**src/rtl/cpu_mem_pkg.sv**
```systemverilog
// Shared types and constants for the CPU memory-port arbiter.
// Requester IDs double as bit positions in the arbiter's request vector.
package cpu_mem_pkg;

   localparam int ADDR_W = 16;
   localparam int DATA_W = 16;

   typedef enum logic [1:0] {
      IDLE  = 2'd0,
      ISSUE = 2'd1,
      RESP  = 2'd2
   } mem_arb_state_t;

   typedef logic req_id_t;

   localparam req_id_t REQ_IF = 1'b0;
   localparam req_id_t REQ_D  = 1'b1;

endpackage

```
**src/rtl/rr_arb2.sv**
```systemverilog
// Two-way round-robin pick: a lone requester always wins, and on a tie
// the requester that was not served last wins.
module rr_arb2
   import cpu_mem_pkg::*;
(
   input  logic [1:0] i_req,
   input  req_id_t    i_lastServed,
   output logic       o_anyReq,
   output req_id_t    o_winner
);

   // Purely combinational; the top registers the result on the IDLE->ISSUE edge.
   always_comb begin
      o_anyReq = |i_req;
      o_winner = REQ_IF;
      unique case (i_req)
         2'b01:   o_winner = REQ_IF;
         2'b10:   o_winner = REQ_D;
         2'b11:   o_winner = (i_lastServed == REQ_D) ? REQ_IF : REQ_D;
         default: o_winner = REQ_IF;
      endcase
   end

endmodule

```
**src/rtl/mem_port_arbiter.sv**
```systemverilog
// Shares one single-port synchronous memory between instruction fetch and
// load/store, one access per three cycles, with fully registered outputs.
module mem_port_arbiter
   import cpu_mem_pkg::*;
#(
   parameter int ADDR_W = cpu_mem_pkg::ADDR_W,
   parameter int DATA_W = cpu_mem_pkg::DATA_W
)
(
   input  logic              clk,
   input  logic              rst,

   input  logic              if_req,
   input  logic [ADDR_W-1:0] if_addr,
   output logic              if_gnt,
   output logic              if_valid,
   output logic [DATA_W-1:0] if_rdata,

   input  logic              d_req,
   input  logic              d_we,
   input  logic [ADDR_W-1:0] d_addr,
   input  logic [DATA_W-1:0] d_wdata,
   output logic              d_gnt,
   output logic              d_valid,
   output logic [DATA_W-1:0] d_rdata,

   output logic              mem_en,
   output logic              mem_we,
   output logic [ADDR_W-1:0] mem_addr,
   output logic [DATA_W-1:0] mem_wdata,
   input  logic [DATA_W-1:0] mem_rdata
);

   mem_arb_state_t r_state;
   req_id_t        r_lastServed;
   req_id_t        r_winner;
   logic           r_isWrite;

   logic [1:0]     w_reqVec;
   logic           w_anyReq;
   req_id_t        w_winner;

   assign w_reqVec[REQ_IF] = if_req;
   assign w_reqVec[REQ_D]  = d_req;

   rr_arb2 u_rrArb (
      .i_req        (w_reqVec),
      .i_lastServed (r_lastServed),
      .o_anyReq     (w_anyReq),
      .o_winner     (w_winner)
   );

   // Outputs are assigned on the edge that enters the state they belong to,
   // so gnt/mem_en appear in ISSUE and valid appears in the following IDLE.
   always_ff @(posedge clk or posedge rst) begin
      if (rst) begin
         r_state      <= IDLE;
         r_lastServed <= REQ_D;
         r_winner     <= REQ_IF;
         r_isWrite    <= 1'b0;
         mem_en       <= 1'b0;
         mem_we       <= 1'b0;
         mem_addr     <= '0;
         mem_wdata    <= '0;
         if_gnt       <= 1'b0;
         d_gnt        <= 1'b0;
         if_valid     <= 1'b0;
         d_valid      <= 1'b0;
         if_rdata     <= '0;
         d_rdata      <= '0;
      end else begin
         if_gnt   <= 1'b0;
         d_gnt    <= 1'b0;
         if_valid <= 1'b0;
         d_valid  <= 1'b0;

         unique case (r_state)
            IDLE: begin
               if (w_anyReq) begin
                  r_state      <= ISSUE;
                  r_winner     <= w_winner;
                  r_lastServed <= w_winner;
                  mem_en       <= 1'b1;
                  if (w_winner == REQ_IF) begin
                     mem_addr  <= if_addr;
                     mem_we    <= 1'b0;
                     mem_wdata <= '0;
                     r_isWrite <= 1'b0;
                     if_gnt    <= 1'b1;
                  end else begin
                     mem_addr  <= d_addr;
                     mem_we    <= d_we;
                     mem_wdata <= d_wdata;
                     r_isWrite <= d_we;
                     d_gnt     <= 1'b1;
                  end
               end
            end

            ISSUE: begin
               mem_en  <= 1'b0;
               mem_we  <= 1'b0;
               r_state <= RESP;
            end

            // Memory read data is valid here, one cycle after mem_en.
            RESP: begin
               if (r_winner == REQ_IF) begin
                  if_rdata <= mem_rdata;
                  if_valid <= 1'b1;
               end else begin
                  if (!r_isWrite) begin
                     d_rdata <= mem_rdata;
                  end
                  d_valid <= 1'b1;
               end
               r_state <= IDLE;
            end

            default: begin
               r_state <= IDLE;
            end
         endcase
      end
   end

endmodule

```
**config.mk**
```make
export PLATFORM = ihp-sg13g2
export DESIGN_NAME = mem_port_arbiter
export DESIGN_NICKNAME = d
export VERILOG_FILES = /design/src/rtl/cpu_mem_pkg.sv /design/src/rtl/rr_arb2.sv /design/src/rtl/mem_port_arbiter.sv
export SDC_FILE = /design/constraint.sdc
export NUM_CORES = 1
export LEC_CHECK = 0
export ABC_AREA = 0
export CAP_MARGIN = 10
export CORE_ASPECT_RATIO = 1.1
export CORE_MARGIN = 25
export CORE_UTILIZATION = 60
export DETAILED_ROUTE_END_ITERATION = 6
export DONT_BUFFER_PORTS = 1
export GPL_TIMING_DRIVEN = 0
export PLACE_DENSITY = 0.87
export SYNTH_ARGS = -nofsm -noshare
export SYNTH_HDL_FRONTEND = slang
export SYNTH_SLANG_ARGS = --single-unit
```
**constraint.sdc**
```tcl
create_clock -name clk -period 5.6 [get_ports clk]
set_input_delay 1.4 -clock clk [delete_from_list [all_inputs] [get_ports clk]]
set_output_delay 1.4 -clock clk [all_outputs]
set_load 0.02 [all_outputs]
```
==> run_summary.xml, run 1 <==
<?xml version="1.0" encoding="UTF-8"?>
<metrics>
  <group name="run_status">
    <metric name="outcome" unit="">complete, but fails checks</metric>
    <metric name="failed_checks" unit="">max-fanout violations</metric>
  </group>
  <group name="layout">
    <metric name="antenna-diode-count" unit="">0</metric>
    <metric name="final_cell_mix" unit="">sg13g2_dfrbpq_1, sg13g2_o21ai_1, sg13g2_buf_1</metric>
    <metric name="finish.instance_area" unit="µm²">6410</metric>
    <metric name="fin_cells" unit="">324</metric>
    <metric name="postLayoutCoreUtil" unit="">0.704</metric>
    <metric name="num-nets-final" unit="">390</metric>
    <metric name="fillerInstances" unit="">384</metric>
    <metric name="layout_commonest_cell" unit="">sg13g2_dfrbpq_1</metric>
    <metric name="drive_gt1_frac" unit="">0.111</metric>
    <metric name="syn_to_final_growth" unit="%">11.6</metric>
  </group>
  <group name="clock_tree">
    <metric name="cts_buffer_depth" unit="">2</metric>
    <metric name="clock_tree.root_cell" unit="">sg13g2_buf_4</metric>
    <metric name="postCtsSetupBuffers" unit="">0</metric>
    <metric name="cts.clk_slew.worst_paths" unit="ns">0.03</metric>
    <metric name="cts_repair_resize_count" unit="">0</metric>
    <metric name="clock_tree.htree_level_count" unit="">4</metric>
    <metric name="clock_sinks" unit="">75</metric>
    <metric name="cts_tree" unit="">done</metric>
    <metric name="clk-insertion-delay-late" unit="ns">0.33</metric>
    <metric name="cts_made_buffers" unit="">17</metric>
    <metric name="postCtsHoldBufs" unit="">0</metric>
  </group>
  <group name="worst_setup_path">
    <metric name="crit_path_start" unit="">if_req</metric>
    <metric name="crit_family" unit="">buffers and inverters</metric>
    <metric name="timing.rr.start" unit="">r_state[1]</metric>
    <metric name="critPathMaxFanout" unit="">8</metric>
    <metric name="critPathCaptureType" unit="">flop</metric>
    <metric name="worst-endpoint-arrival" unit="ns">2.71</metric>
    <metric name="number_of_cells_on_the_critical_path" unit="">11</metric>
    <metric name="cp_slowest_stage_delay" unit="ns">0.17</metric>
    <metric name="crit_path_start_kind" unit="">input port</metric>
    <metric name="critical_path_required" unit="ns">5.79</metric>
    <metric name="crit_path_frequent_cell" unit="">sg13g2_buf_1</metric>
    <metric name="crit_type" unit="">input port to flop</metric>
    <metric name="cp-endpoint" unit="">mem_wdata[6]</metric>
    <metric name="worstPathCellList" unit="">buf_2 &gt; buf_1 &gt; nand2b_1 &gt; buf_4 &gt; buf_1 &gt; nand3_1 &gt; buf_2 &gt; buf_1 &gt; buf_2 &gt; buf_1 &gt; o21ai_1</metric>
    <metric name="critical_path.slowest_cell" unit="">sg13g2_buf_1</metric>
    <metric name="reg2reg_slack" unit="ns">4.10</metric>
    <metric name="regToRegEndpoint" unit="">d_rdata[2]</metric>
    <metric name="r2r.worst_path.cells" unit="">5</metric>
    <metric name="path_buf_inv" unit="">8</metric>
  </group>
  <group name="sta">
    <metric name="fmax" unit="GHz">0.396</metric>
    <metric name="final_critical_path_setup_slack" unit="ns">3.08</metric>
    <metric name="max_slew.worst_pin.slew" unit="ns">0.506</metric>
    <metric name="whs" unit="ns">0.313</metric>
    <metric name="max_slew_margin" unit="">0.798</metric>
    <metric name="final_cycle_share" unit="">0.450</metric>
    <metric name="setup_viol_count_final" unit="">0</metric>
    <metric name="fin_skew" unit="ns">0.00345</metric>
    <metric name="final_hold_viol_count" unit="">0</metric>
    <metric name="clock_period_minus_worst_slack" unit="ns">2.52</metric>
    <metric name="drv_fanout" unit="">1</metric>
    <metric name="totalNegativeSetupSlack" unit="ns">0</metric>
    <metric name="rsz0062_at_grt" unit="">false</metric>
    <metric name="maxSlewViolCount" unit="">0</metric>
  </group>
  <group name="logic_synthesis">
    <metric name="synth.avg_cell_area" unit="µm²">21.4</metric>
    <metric name="postSynthCellCount" unit="">268</metric>
    <metric name="syn_nets" unit="">337</metric>
    <metric name="yosys_warnings" unit="">1</metric>
    <metric name="synth.yosys.seq_area_share" unit="">0.640</metric>
    <metric name="number_of_storage_elements_in_the_synthesis_netlist" unit="">75</metric>
    <metric name="ys_dominant_reg_cell" unit="">sg13g2_dfrbpq_1</metric>
    <metric name="synth.lib_cells_used.distinct" unit="">23</metric>
    <metric name="synth_cell_area" unit="µm²">5740</metric>
  </group>
  <group name="global_route">
    <metric name="grt_pass1_wl" unit="mm">20.1</metric>
    <metric name="grt-ovfl-total" unit="">0</metric>
    <metric name="antenna_found_initial" unit="">0</metric>
    <metric name="grt_usage" unit="">0.0870</metric>
    <metric name="first_global_vias" unit="">2447</metric>
    <metric name="grt_start_max_net_pins" unit="">17</metric>
  </group>
  <group name="floorplan">
    <metric name="n_tap_cell" unit="">0</metric>
    <metric name="floorplan.core_area" unit="µm²">9100</metric>
    <metric name="die_h" unit="µm">153</metric>
    <metric name="start_util" unit="">0.631</metric>
    <metric name="top_level_ports" unit="">139</metric>
    <metric name="die-width" unit="µm">143</metric>
    <metric name="floorplan.die_area" unit="µm²">21900</metric>
    <metric name="placement_rows" unit="">26</metric>
  </group>
  <group name="drt">
    <metric name="routed-via-count" unit="">2294</metric>
    <metric name="firstDrtPassIters" unit="">4</metric>
    <metric name="post_detailed_route_via_to_cell_ratio" unit="">7.08</metric>
    <metric name="wl_per_cell" unit="µm">41.7</metric>
    <metric name="detail_route.iter0.violations" unit="">172</metric>
    <metric name="route.detailed.drc" unit="">0</metric>
    <metric name="detail_route.wirelength" unit="mm">13.5</metric>
    <metric name="drtAntennaViolNets" unit="">0</metric>
  </group>
  <group name="power">
    <metric name="netSwitchingFraction" unit="">0.289</metric>
    <metric name="power_density_cells" unit="nW/µm²">327</metric>
    <metric name="comb_power_share" unit="">0.182</metric>
    <metric name="power.ir.vdd_worst" unit="V">0.00212</metric>
    <metric name="pwr-share-seq" unit="">0.650</metric>
    <metric name="power.share.clock" unit="">0.167</metric>
    <metric name="static-leakage-power" unit="nW">215</metric>
    <metric name="p_total" unit="mW">2.10</metric>
    <metric name="p_switching" unit="mW">0.606</metric>
    <metric name="internal_power" unit="mW">1.49</metric>
  </group>
  <group name="place">
    <metric name="port_buffers" unit="">0</metric>
    <metric name="placedCellCount" unit="">302</metric>
    <metric name="dp_hpwl" unit="mm">11.3</metric>
    <metric name="gp_congestion" unit="">0.573</metric>
    <metric name="dpl-instance-area" unit="µm²">5990</metric>
    <metric name="detailedPlace.worstSlack" unit="ns">2.76</metric>
  </group>
  <group name="min_path">
    <metric name="holdCritPathClass" unit="">flop to flop</metric>
  </group>
  <group name="run">
    <metric name="maxCapViolCount" unit="">0</metric>
  </group>
</metrics>
## sequential cells by signal, summed over array words and instances, names as in the netlist
register / count
if_valid: 1
mem_en: 1
d_gnt: 1
d_valid: 1
if_rdata: 16
mem_we: 1
r_winner: 1
r_isWrite: 1
d_rdata: 16
r_lastServed: 1
r_state: 2
mem_addr: 16
if_gnt: 1
mem_wdata: 16
## layer usage
metal	GRT usage	up-vias	routed length, µm
Metal1	-	1131	-
Metal4	0.000824	0	255
Metal5	0	-	0
Metal2	0.208	1102	6800
Metal3	0.144	61	6470
## Yosys cell counts (2+ instances only)
master | instances | area (µm²)
sg13g2_buf_2 | 4 | 36.3
sg13g2_buf_1 | 14 | 102
sg13g2_dfrbpq_1 | 75 | 3670
sg13g2_o21ai_1 | 52 | 472
sg13g2_inv_1 | 23 | 125
sg13g2_mux2_1 | 26 | 472
sg13g2_nor2_1 | 2 | 14.5
sg13g2_nand4_1 | 33 | 359
sg13g2_mux2_2 | 6 | 120
sg13g2_nand2b_1 | 2 | 18.1
sg13g2_inv_4 | 2 | 21.8
sg13g2_nand3_1 | 17 | 154
sg13g2_buf_8 | 2 | 47.2
## cell type report
| cell class | count | area (µm²) | share of cell area |
|---|---|---|---|
| plain buffers | 21 | 200 | 0.0312 |
| clock buffers | 17 | 392 | 0.0612 |
| clock inverters | 5 | 27.2 | 0.00425 |
| inverters | 25 | 147 | 0.0229 |
| multi-input cells | 147 | 1720 | 0.268 |
| flip-flops and latches | 75 | 3670 | 0.573 |
| repair buffers | 34 | 247 | 0.0385 |
## worst min-delay path, cell delays in order (launching register included)
cell	delay, ns
sg13g2_dfrbpq_1	0.20
sg13g2_inv_4	0.04
sg13g2_nor3_1	0.03
## power groups by stage
stage	logic (mW)	clock network, mW	registers [mW]
after global routing	0.428	0.379	1.40
after detailed placement	0.381	0	1.38
after CTS	0.379	0.357	1.38
after global placement	0.328	0	1.38
final	0.382	0.351	1.36
after floorplan	0.284	0	1.31
## cell families after synthesis
| logic type | synth area share |
|---|---|
| multiplexers | 0.103 |
| AO/OA/AOI/OAI | 0.0860 |
| AND/OR/NAND/NOR | 0.111 |
| buffers and inverters | 0.0604 |
| flip-flops | 0.640 |
## worst min-delay path by stage
stage                     startpoint        end  slack, ns  cells past startpoint
after floorplan            r_isWrite  r_isWrite       0.29                      2
after global placement      r_winner    d_valid       0.30                      2
after detailed placement    r_winner    d_valid       0.30                      2
after CTS                   r_winner    d_valid       0.31                      2
after global routing        r_winner    d_valid       0.34                      2
final                       r_winner    d_valid       0.31                      2
Power figures use the tool's default switching activity.
==> run 2: changes to the inputs <==
- CORE_UTILIZATION: 60 -> 55
- PLACE_DENSITY: 0.87 -> 0.84
- clock period: 5.6 -> 2.2 ns (I/O delays scaled with it)
==> run_summary.xml, run 2 (synthesis results as in run 1) <==
<?xml version="1.0" encoding="UTF-8"?>
<metrics>
  <group name="sta">
    <metric name="fmax" unit="GHz">0.597</metric>
    <metric name="drv_fanout" unit="">1</metric>
    <metric name="max_slew.worst_pin.slew" unit="ns">0.522</metric>
    <metric name="rsz0062_at_grt" unit="">false</metric>
    <metric name="whs" unit="ns">0.307</metric>
    <metric name="maxSlewViolCount" unit="">0</metric>
    <metric name="final_cycle_share" unit="">0.762</metric>
    <metric name="totalNegativeSetupSlack" unit="ns">0</metric>
    <metric name="clock_period_minus_worst_slack" unit="ns">1.68</metric>
    <metric name="final_hold_viol_count" unit="">0</metric>
    <metric name="max_slew_margin" unit="">0.792</metric>
    <metric name="setup_viol_count_final" unit="">0</metric>
    <metric name="fin_skew" unit="ns">0.00254</metric>
    <metric name="final_critical_path_setup_slack" unit="ns">0.524</metric>
  </group>
  <group name="clock_tree">
    <metric name="clock_sinks" unit="">75</metric>
    <metric name="clock_tree.htree_level_count" unit="">4</metric>
    <metric name="cts_repair_resize_count" unit="">0</metric>
    <metric name="cts_tree" unit="">done</metric>
    <metric name="cts_made_buffers" unit="">17</metric>
    <metric name="cts_buffer_depth" unit="">2</metric>
    <metric name="postCtsHoldBufs" unit="">0</metric>
    <metric name="cts.clk_slew.worst_paths" unit="ns">0.03</metric>
    <metric name="clock_tree.root_cell" unit="">sg13g2_buf_4</metric>
    <metric name="postCtsSetupBuffers" unit="">0</metric>
    <metric name="clk-insertion-delay-late" unit="ns">0.33</metric>
  </group>
  <group name="power">
    <metric name="internal_power" unit="mW">3.80</metric>
    <metric name="power.ir.vdd_worst" unit="V">0.00484</metric>
    <metric name="p_total" unit="mW">5.34</metric>
    <metric name="p_switching" unit="mW">1.54</metric>
    <metric name="pwr-share-seq" unit="">0.650</metric>
    <metric name="comb_power_share" unit="">0.180</metric>
    <metric name="static-leakage-power" unit="nW">260</metric>
    <metric name="power.share.clock" unit="">0.169</metric>
    <metric name="netSwitchingFraction" unit="">0.288</metric>
    <metric name="power_density_cells" unit="nW/µm²">832</metric>
  </group>
  <group name="global_route">
    <metric name="antenna_found_initial" unit="">0</metric>
    <metric name="first_global_vias" unit="">2407</metric>
    <metric name="grt_start_max_net_pins" unit="">17</metric>
    <metric name="grt_pass1_wl" unit="mm">19.4</metric>
    <metric name="grt_usage" unit="">0.0804</metric>
    <metric name="grt-ovfl-total" unit="">0</metric>
  </group>
  <group name="floorplan">
    <metric name="n_tap_cell" unit="">0</metric>
    <metric name="placement_rows" unit="">27</metric>
    <metric name="top_level_ports" unit="">139</metric>
    <metric name="die_h" unit="µm">157</metric>
    <metric name="die-width" unit="µm">147</metric>
    <metric name="floorplan.die_area" unit="µm²">23200</metric>
    <metric name="floorplan.core_area" unit="µm²">9900</metric>
    <metric name="start_util" unit="">0.580</metric>
  </group>
  <group name="run_status">
    <metric name="outcome" unit="">complete, but fails checks</metric>
    <metric name="failed_checks" unit="">max-fanout violations</metric>
  </group>
  <group name="drt">
    <metric name="dr_wl_metal4" unit="µm">182</metric>
    <metric name="detailroute.wirelength.metal3" unit="mm">6.69</metric>
    <metric name="metal2Wirelength" unit="mm">6.46</metric>
    <metric name="firstDrtPassIters" unit="">4</metric>
    <metric name="detail_route.iter0.violations" unit="">110</metric>
    <metric name="post_detailed_route_via_to_cell_ratio" unit="">6.92</metric>
    <metric name="route.detailed.drc" unit="">0</metric>
    <metric name="drtAntennaViolNets" unit="">0</metric>
    <metric name="detail_route.wirelength" unit="mm">13.3</metric>
    <metric name="routed-via-count" unit="">2248</metric>
    <metric name="wl_per_cell" unit="µm">41.0</metric>
  </group>
  <group name="place">
    <metric name="placedCellCount" unit="">303</metric>
    <metric name="gp_congestion" unit="">0.589</metric>
    <metric name="port_buffers" unit="">0</metric>
    <metric name="detailedPlace.worstSlack" unit="ns">0.214</metric>
    <metric name="dp_hpwl" unit="mm">11.0</metric>
  </group>
  <group name="worst_setup_path">
    <metric name="critPathMaxFanout" unit="">8</metric>
    <metric name="critical_path.slowest_cell" unit="">sg13g2_buf_1</metric>
    <metric name="cp_slowest_stage_delay" unit="ns">0.18</metric>
    <metric name="crit_path_start_kind" unit="">input port</metric>
    <metric name="worst-endpoint-arrival" unit="ns">1.88</metric>
    <metric name="crit_path_frequent_cell" unit="">sg13g2_buf_1</metric>
    <metric name="critPathCaptureType" unit="">flop</metric>
    <metric name="worstPathCellList" unit="">buf_2 &gt; buf_1 &gt; nand2b_1 &gt; buf_4 &gt; buf_1 &gt; nand3_1 &gt; buf_2 &gt; buf_1 &gt; buf_2 &gt; buf_1 &gt; o21ai_1</metric>
    <metric name="crit_type" unit="">input port to flop</metric>
    <metric name="crit_family" unit="">buffers and inverters</metric>
    <metric name="critical_path_required" unit="ns">2.40</metric>
    <metric name="path_buf_inv" unit="">8</metric>
  </group>
  <group name="layout">
    <metric name="fin_cells" unit="">325</metric>
    <metric name="syn_to_final_growth" unit="%">11.7</metric>
    <metric name="antenna-diode-count" unit="">0</metric>
    <metric name="layout_commonest_cell" unit="">sg13g2_dfrbpq_1</metric>
    <metric name="drive_gt1_frac" unit="">0.111</metric>
    <metric name="final_cell_mix" unit="">sg13g2_dfrbpq_1, sg13g2_o21ai_1, sg13g2_buf_1</metric>
    <metric name="num-nets-final" unit="">391</metric>
  </group>
  <group name="run">
    <metric name="maxCapViolCount" unit="">0</metric>
  </group>
  <group name="min_path">
    <metric name="holdCritPathClass" unit="">flop to flop</metric>
  </group>
</metrics>
[run 2: metal layers]
metal | part of all wire | track usage | vias to the layer above
Metal1 | - | - | 1130
Metal2 | 0.48 | 0.193 | 1083
Metal3 | 0.50 | 0.135 | 35
Metal4 | 0.014 | 0 | 0
Metal5 | 0 | 0 | -
[run 2: final cells by class]
| class | instances | area, µm² |
|---|---|---|
| clock inverters | 5 | 27.2 |
| repair buffers | 35 | 254 |
| flip-flops and latches | 75 | 3670 |
| multi-input cells | 147 | 1720 |
| plain buffers | 21 | 200 |
| clock buffers | 17 | 392 |
| fillers | 464 | 3480 |
| inverters | 25 | 147 |
[run 2: metrics by stage]
stage | instance area [µm²] | utilization
after floorplan | 5740 | -
after global placement | 5740 | 0.580
after detailed placement | 5990 | 0.606
after CTS | 6410 | 0.648
after global routing | 6410 | 0.648
final | 6410 | 0.648
[run 2: path summary, 6_finish.rpt]
path / end / slack, ns / cells past startpoint / start
max: mem_wdata[0] / 0.52 / 11 / if_req
min: r_isWrite / 0.31 / 2 / r_isWrite
max reg2reg: d_rdata[1] / 0.71 / 5 / r_state[1]
min reg2reg: r_isWrite / 0.31 / 2 / r_isWrite
max in group asynchronous: mem_wdata[8] / 0.96 / 5 / rst
min in group asynchronous: if_rdata[12] / 0.63 / 3 / rst
[run 2: power groups by stage]
stage | registers (mW) | clock network [mW] | logic [mW]
final | 3.47 | 0.904 | 0.961
after global routing | 3.54 | 0.973 | 1.07
after global placement | 3.51 | 0 | 0.838
after detailed placement | 3.50 | 0 | 0.959
after floorplan | 3.32 | 0 | 0.723
after CTS | 3.50 | 0.911 | 0.961
[run 2: worst reg2reg max path, stage delays in order, from the launching register on]
cell             delay, ns
sg13g2_dfrbpq_1       0.25
sg13g2_inv_4          0.05
sg13g2_nor4_2         0.44
sg13g2_buf_8          0.19
sg13g2_buf_1          0.23
sg13g2_mux2_1         0.22
==> run 3: changes to the inputs <==
- clock period: 2.2 -> 1.4 ns (I/O delays scaled with it)
==> run_summary.xml, run 3 (synthesis results as in run 1) <==
<?xml version="1.0" encoding="UTF-8"?>
<metrics>
  <group name="run_status">
    <metric name="outcome" unit="">complete, but fails checks</metric>
    <metric name="failed_checks" unit="">max-fanout violations</metric>
  </group>
  <group name="drt">
    <metric name="routed-via-count" unit="">2249</metric>
    <metric name="route.detailed.drc" unit="">0</metric>
    <metric name="post_detailed_route_via_to_cell_ratio" unit="">6.84</metric>
    <metric name="wl_per_cell" unit="µm">40.3</metric>
    <metric name="drtAntennaViolNets" unit="">0</metric>
    <metric name="detail_route.iter0.violations" unit="">123</metric>
    <metric name="firstDrtPassIters" unit="">4</metric>
    <metric name="detail_route.wirelength" unit="mm">13.3</metric>
  </group>
  <group name="worst_setup_path">
    <metric name="critPathMaxFanout" unit="">8</metric>
    <metric name="cp-endpoint" unit="">mem_wdata[7]</metric>
    <metric name="r2r.worst_path.cells" unit="">9</metric>
    <metric name="timing.rr.start" unit="">r_lastServed</metric>
    <metric name="regToRegEndpoint" unit="">mem_wdata[7]</metric>
    <metric name="crit_type" unit="">flop to flop</metric>
    <metric name="reg2reg_slack" unit="ns">0.11</metric>
    <metric name="worst-endpoint-arrival" unit="ns">1.47</metric>
    <metric name="crit_path_start_kind" unit="">flop</metric>
    <metric name="critical_path_required" unit="ns">1.58</metric>
    <metric name="critPathCaptureType" unit="">flop</metric>
    <metric name="crit_path_start" unit="">r_lastServed</metric>
  </group>
  <group name="power">
    <metric name="power.ir.vdd_worst" unit="V">0.0123</metric>
    <metric name="power_density_cells" unit="nW/µm²">1300</metric>
    <metric name="static-leakage-power" unit="nW">257</metric>
  </group>
  <group name="sta">
    <metric name="clock_period_minus_worst_slack" unit="ns">1.29</metric>
    <metric name="final_cycle_share" unit="">0.918</metric>
    <metric name="maxSlewViolCount" unit="">0</metric>
    <metric name="fmax" unit="GHz">0.778</metric>
    <metric name="rsz0062_at_grt" unit="">false</metric>
    <metric name="max_slew.worst_pin.slew" unit="ns">0.313</metric>
    <metric name="totalNegativeSetupSlack" unit="ns">0</metric>
    <metric name="final_hold_viol_count" unit="">0</metric>
    <metric name="setup_viol_count_final" unit="">0</metric>
    <metric name="drv_fanout" unit="">1</metric>
    <metric name="fin_skew" unit="ns">0.00296</metric>
    <metric name="max_slew_margin" unit="">0.875</metric>
  </group>
  <group name="floorplan">
    <metric name="floorplan.die_area" unit="µm²">23200</metric>
    <metric name="n_tap_cell" unit="">0</metric>
    <metric name="start_util" unit="">0.580</metric>
    <metric name="top_level_ports" unit="">139</metric>
    <metric name="die-width" unit="µm">147</metric>
    <metric name="placement_rows" unit="">27</metric>
    <metric name="floorplan.core_area" unit="µm²">9900</metric>
    <metric name="die_h" unit="µm">157</metric>
  </group>
  <group name="place">
    <metric name="port_buffers" unit="">0</metric>
    <metric name="placedCellCount" unit="">302</metric>
    <metric name="dp_hpwl" unit="mm">10.9</metric>
    <metric name="gp_congestion" unit="">0.582</metric>
  </group>
  <group name="global_route">
    <metric name="grt_start_max_net_pins" unit="">17</metric>
    <metric name="grt-ovfl-total" unit="">0</metric>
    <metric name="antenna_found_initial" unit="">0</metric>
    <metric name="first_global_vias" unit="">2431</metric>
    <metric name="grt_pass1_wl" unit="mm">19.6</metric>
    <metric name="grt_usage" unit="">0.0802</metric>
  </group>
  <group name="run">
    <metric name="maxCapViolCount" unit="">0</metric>
  </group>
  <group name="clock_tree">
    <metric name="cts_buffer_depth" unit="">2</metric>
    <metric name="cts_tree" unit="">done</metric>
    <metric name="postCtsHoldBufs" unit="">0</metric>
    <metric name="clock_tree.root_cell" unit="">sg13g2_buf_4</metric>
    <metric name="clock_tree.htree_level_count" unit="">4</metric>
    <metric name="clk-insertion-delay-late" unit="ns">0.32</metric>
    <metric name="cts_made_buffers" unit="">17</metric>
    <metric name="cts.clk_slew.worst_paths" unit="ns">0.03</metric>
    <metric name="clock_sinks" unit="">75</metric>
  </group>
  <group name="layout">
    <metric name="fin_cells" unit="">329</metric>
    <metric name="postLayoutCoreUtil" unit="">0.652</metric>
    <metric name="layout_commonest_cell" unit="">sg13g2_dfrbpq_1</metric>
    <metric name="antenna-diode-count" unit="">0</metric>
    <metric name="syn_to_final_growth" unit="%">12.4</metric>
    <metric name="final_cell_mix" unit="">sg13g2_dfrbpq_1, sg13g2_o21ai_1, sg13g2_buf_1</metric>
    <metric name="drive_gt1_frac" unit="">0.128</metric>
    <metric name="num-nets-final" unit="">395</metric>
  </group>
  <group name="min_path">
    <metric name="holdCritPathClass" unit="">input port to flop</metric>
  </group>
</metrics>
==> run 3: cell count changes in the layout (fill, tap and decap cells not counted), sizes merged <==
cell  before  now
buf       73   77
==> run 3: timing repair <==
action,4_1_cts,5_1_grt
setup endpoints to repair,15,16
setup buffers,1,4
gates resized for setup,1,4
pin swaps,1,1
==> run 3: worst max-delay path: stages (launching register included) <==
cell and delay, ns:
sg13g2_dfrbpq_1 0.20, sg13g2_nand2b_1 0.08, sg13g2_buf_4 0.09, sg13g2_buf_2 0.12
sg13g2_nand3_1 0.09, sg13g2_buf_2 0.10, sg13g2_buf_2 0.12, sg13g2_buf_2 0.11
sg13g2_buf_2 0.12, sg13g2_o21ai_1 0.12
==> run 3: where the power goes <==
group / internal (mW) / switching [mW]
clock network: 0.869 / 0.546
registers: 4.36 / 1.08
logic: 0.757 / 0.770
total: 5.99 / 2.40
==> run 3: final cells by class <==
cell class | count | area (µm²)
clock inverter | 5 | 27.2
inverter | 25 | 149
sequential | 75 | 3670
timing repair buffer | 39 | 292
clock buffer | 17 | 392
buffer | 21 | 200
multi-input combinational | 147 | 1720
fill | 468 | 3440
==> run 3: per-stage QoR <==
stage                     total power [mW]  worst slack [ns]  area (µm²)  hold WS, ns
after floorplan                       6.35             0.190        5740        0.287
final                                 8.39             0.114        6450        0.134
after detailed placement              7.00            -0.391        5990        0.302
after CTS                             8.43         0.0000975        6420        0.123
after global placement                6.82          -0.00908        5740        0.297
after global routing                  8.79            0.0121        6450        0.119
==> run 3: worst min path at each step <==
stage	from	endpoint	slack (ns)	cells after the start
2_1_floorplan	r_isWrite	r_isWrite	0.29	2
3_3_place_gp	r_winner	d_valid	0.30	2
3_5_place_dp	r_winner	d_valid	0.30	2
4_1_cts	d_wdata[10]	mem_wdata[10]	0.12	2
5_1_grt	d_wdata[4]	mem_wdata[4]	0.12	2
6_report	d_wdata[10]	mem_wdata[10]	0.13	2
==> run 3: layer usage <==
| layer | routed length [µm] | global-route usage | vias up | share of wire |
|---|---|---|---|---|
| Metal5 | 6 | 0 | - | 0.00045 |
| Metal1 | - | - | 1140 | - |
| Metal4 | 277 | 0 | 2 | 0.021 |
| Metal3 | 6480 | 0.137 | 45 | 0.49 |
| Metal2 | 6500 | 0.189 | 1062 | 0.49 |
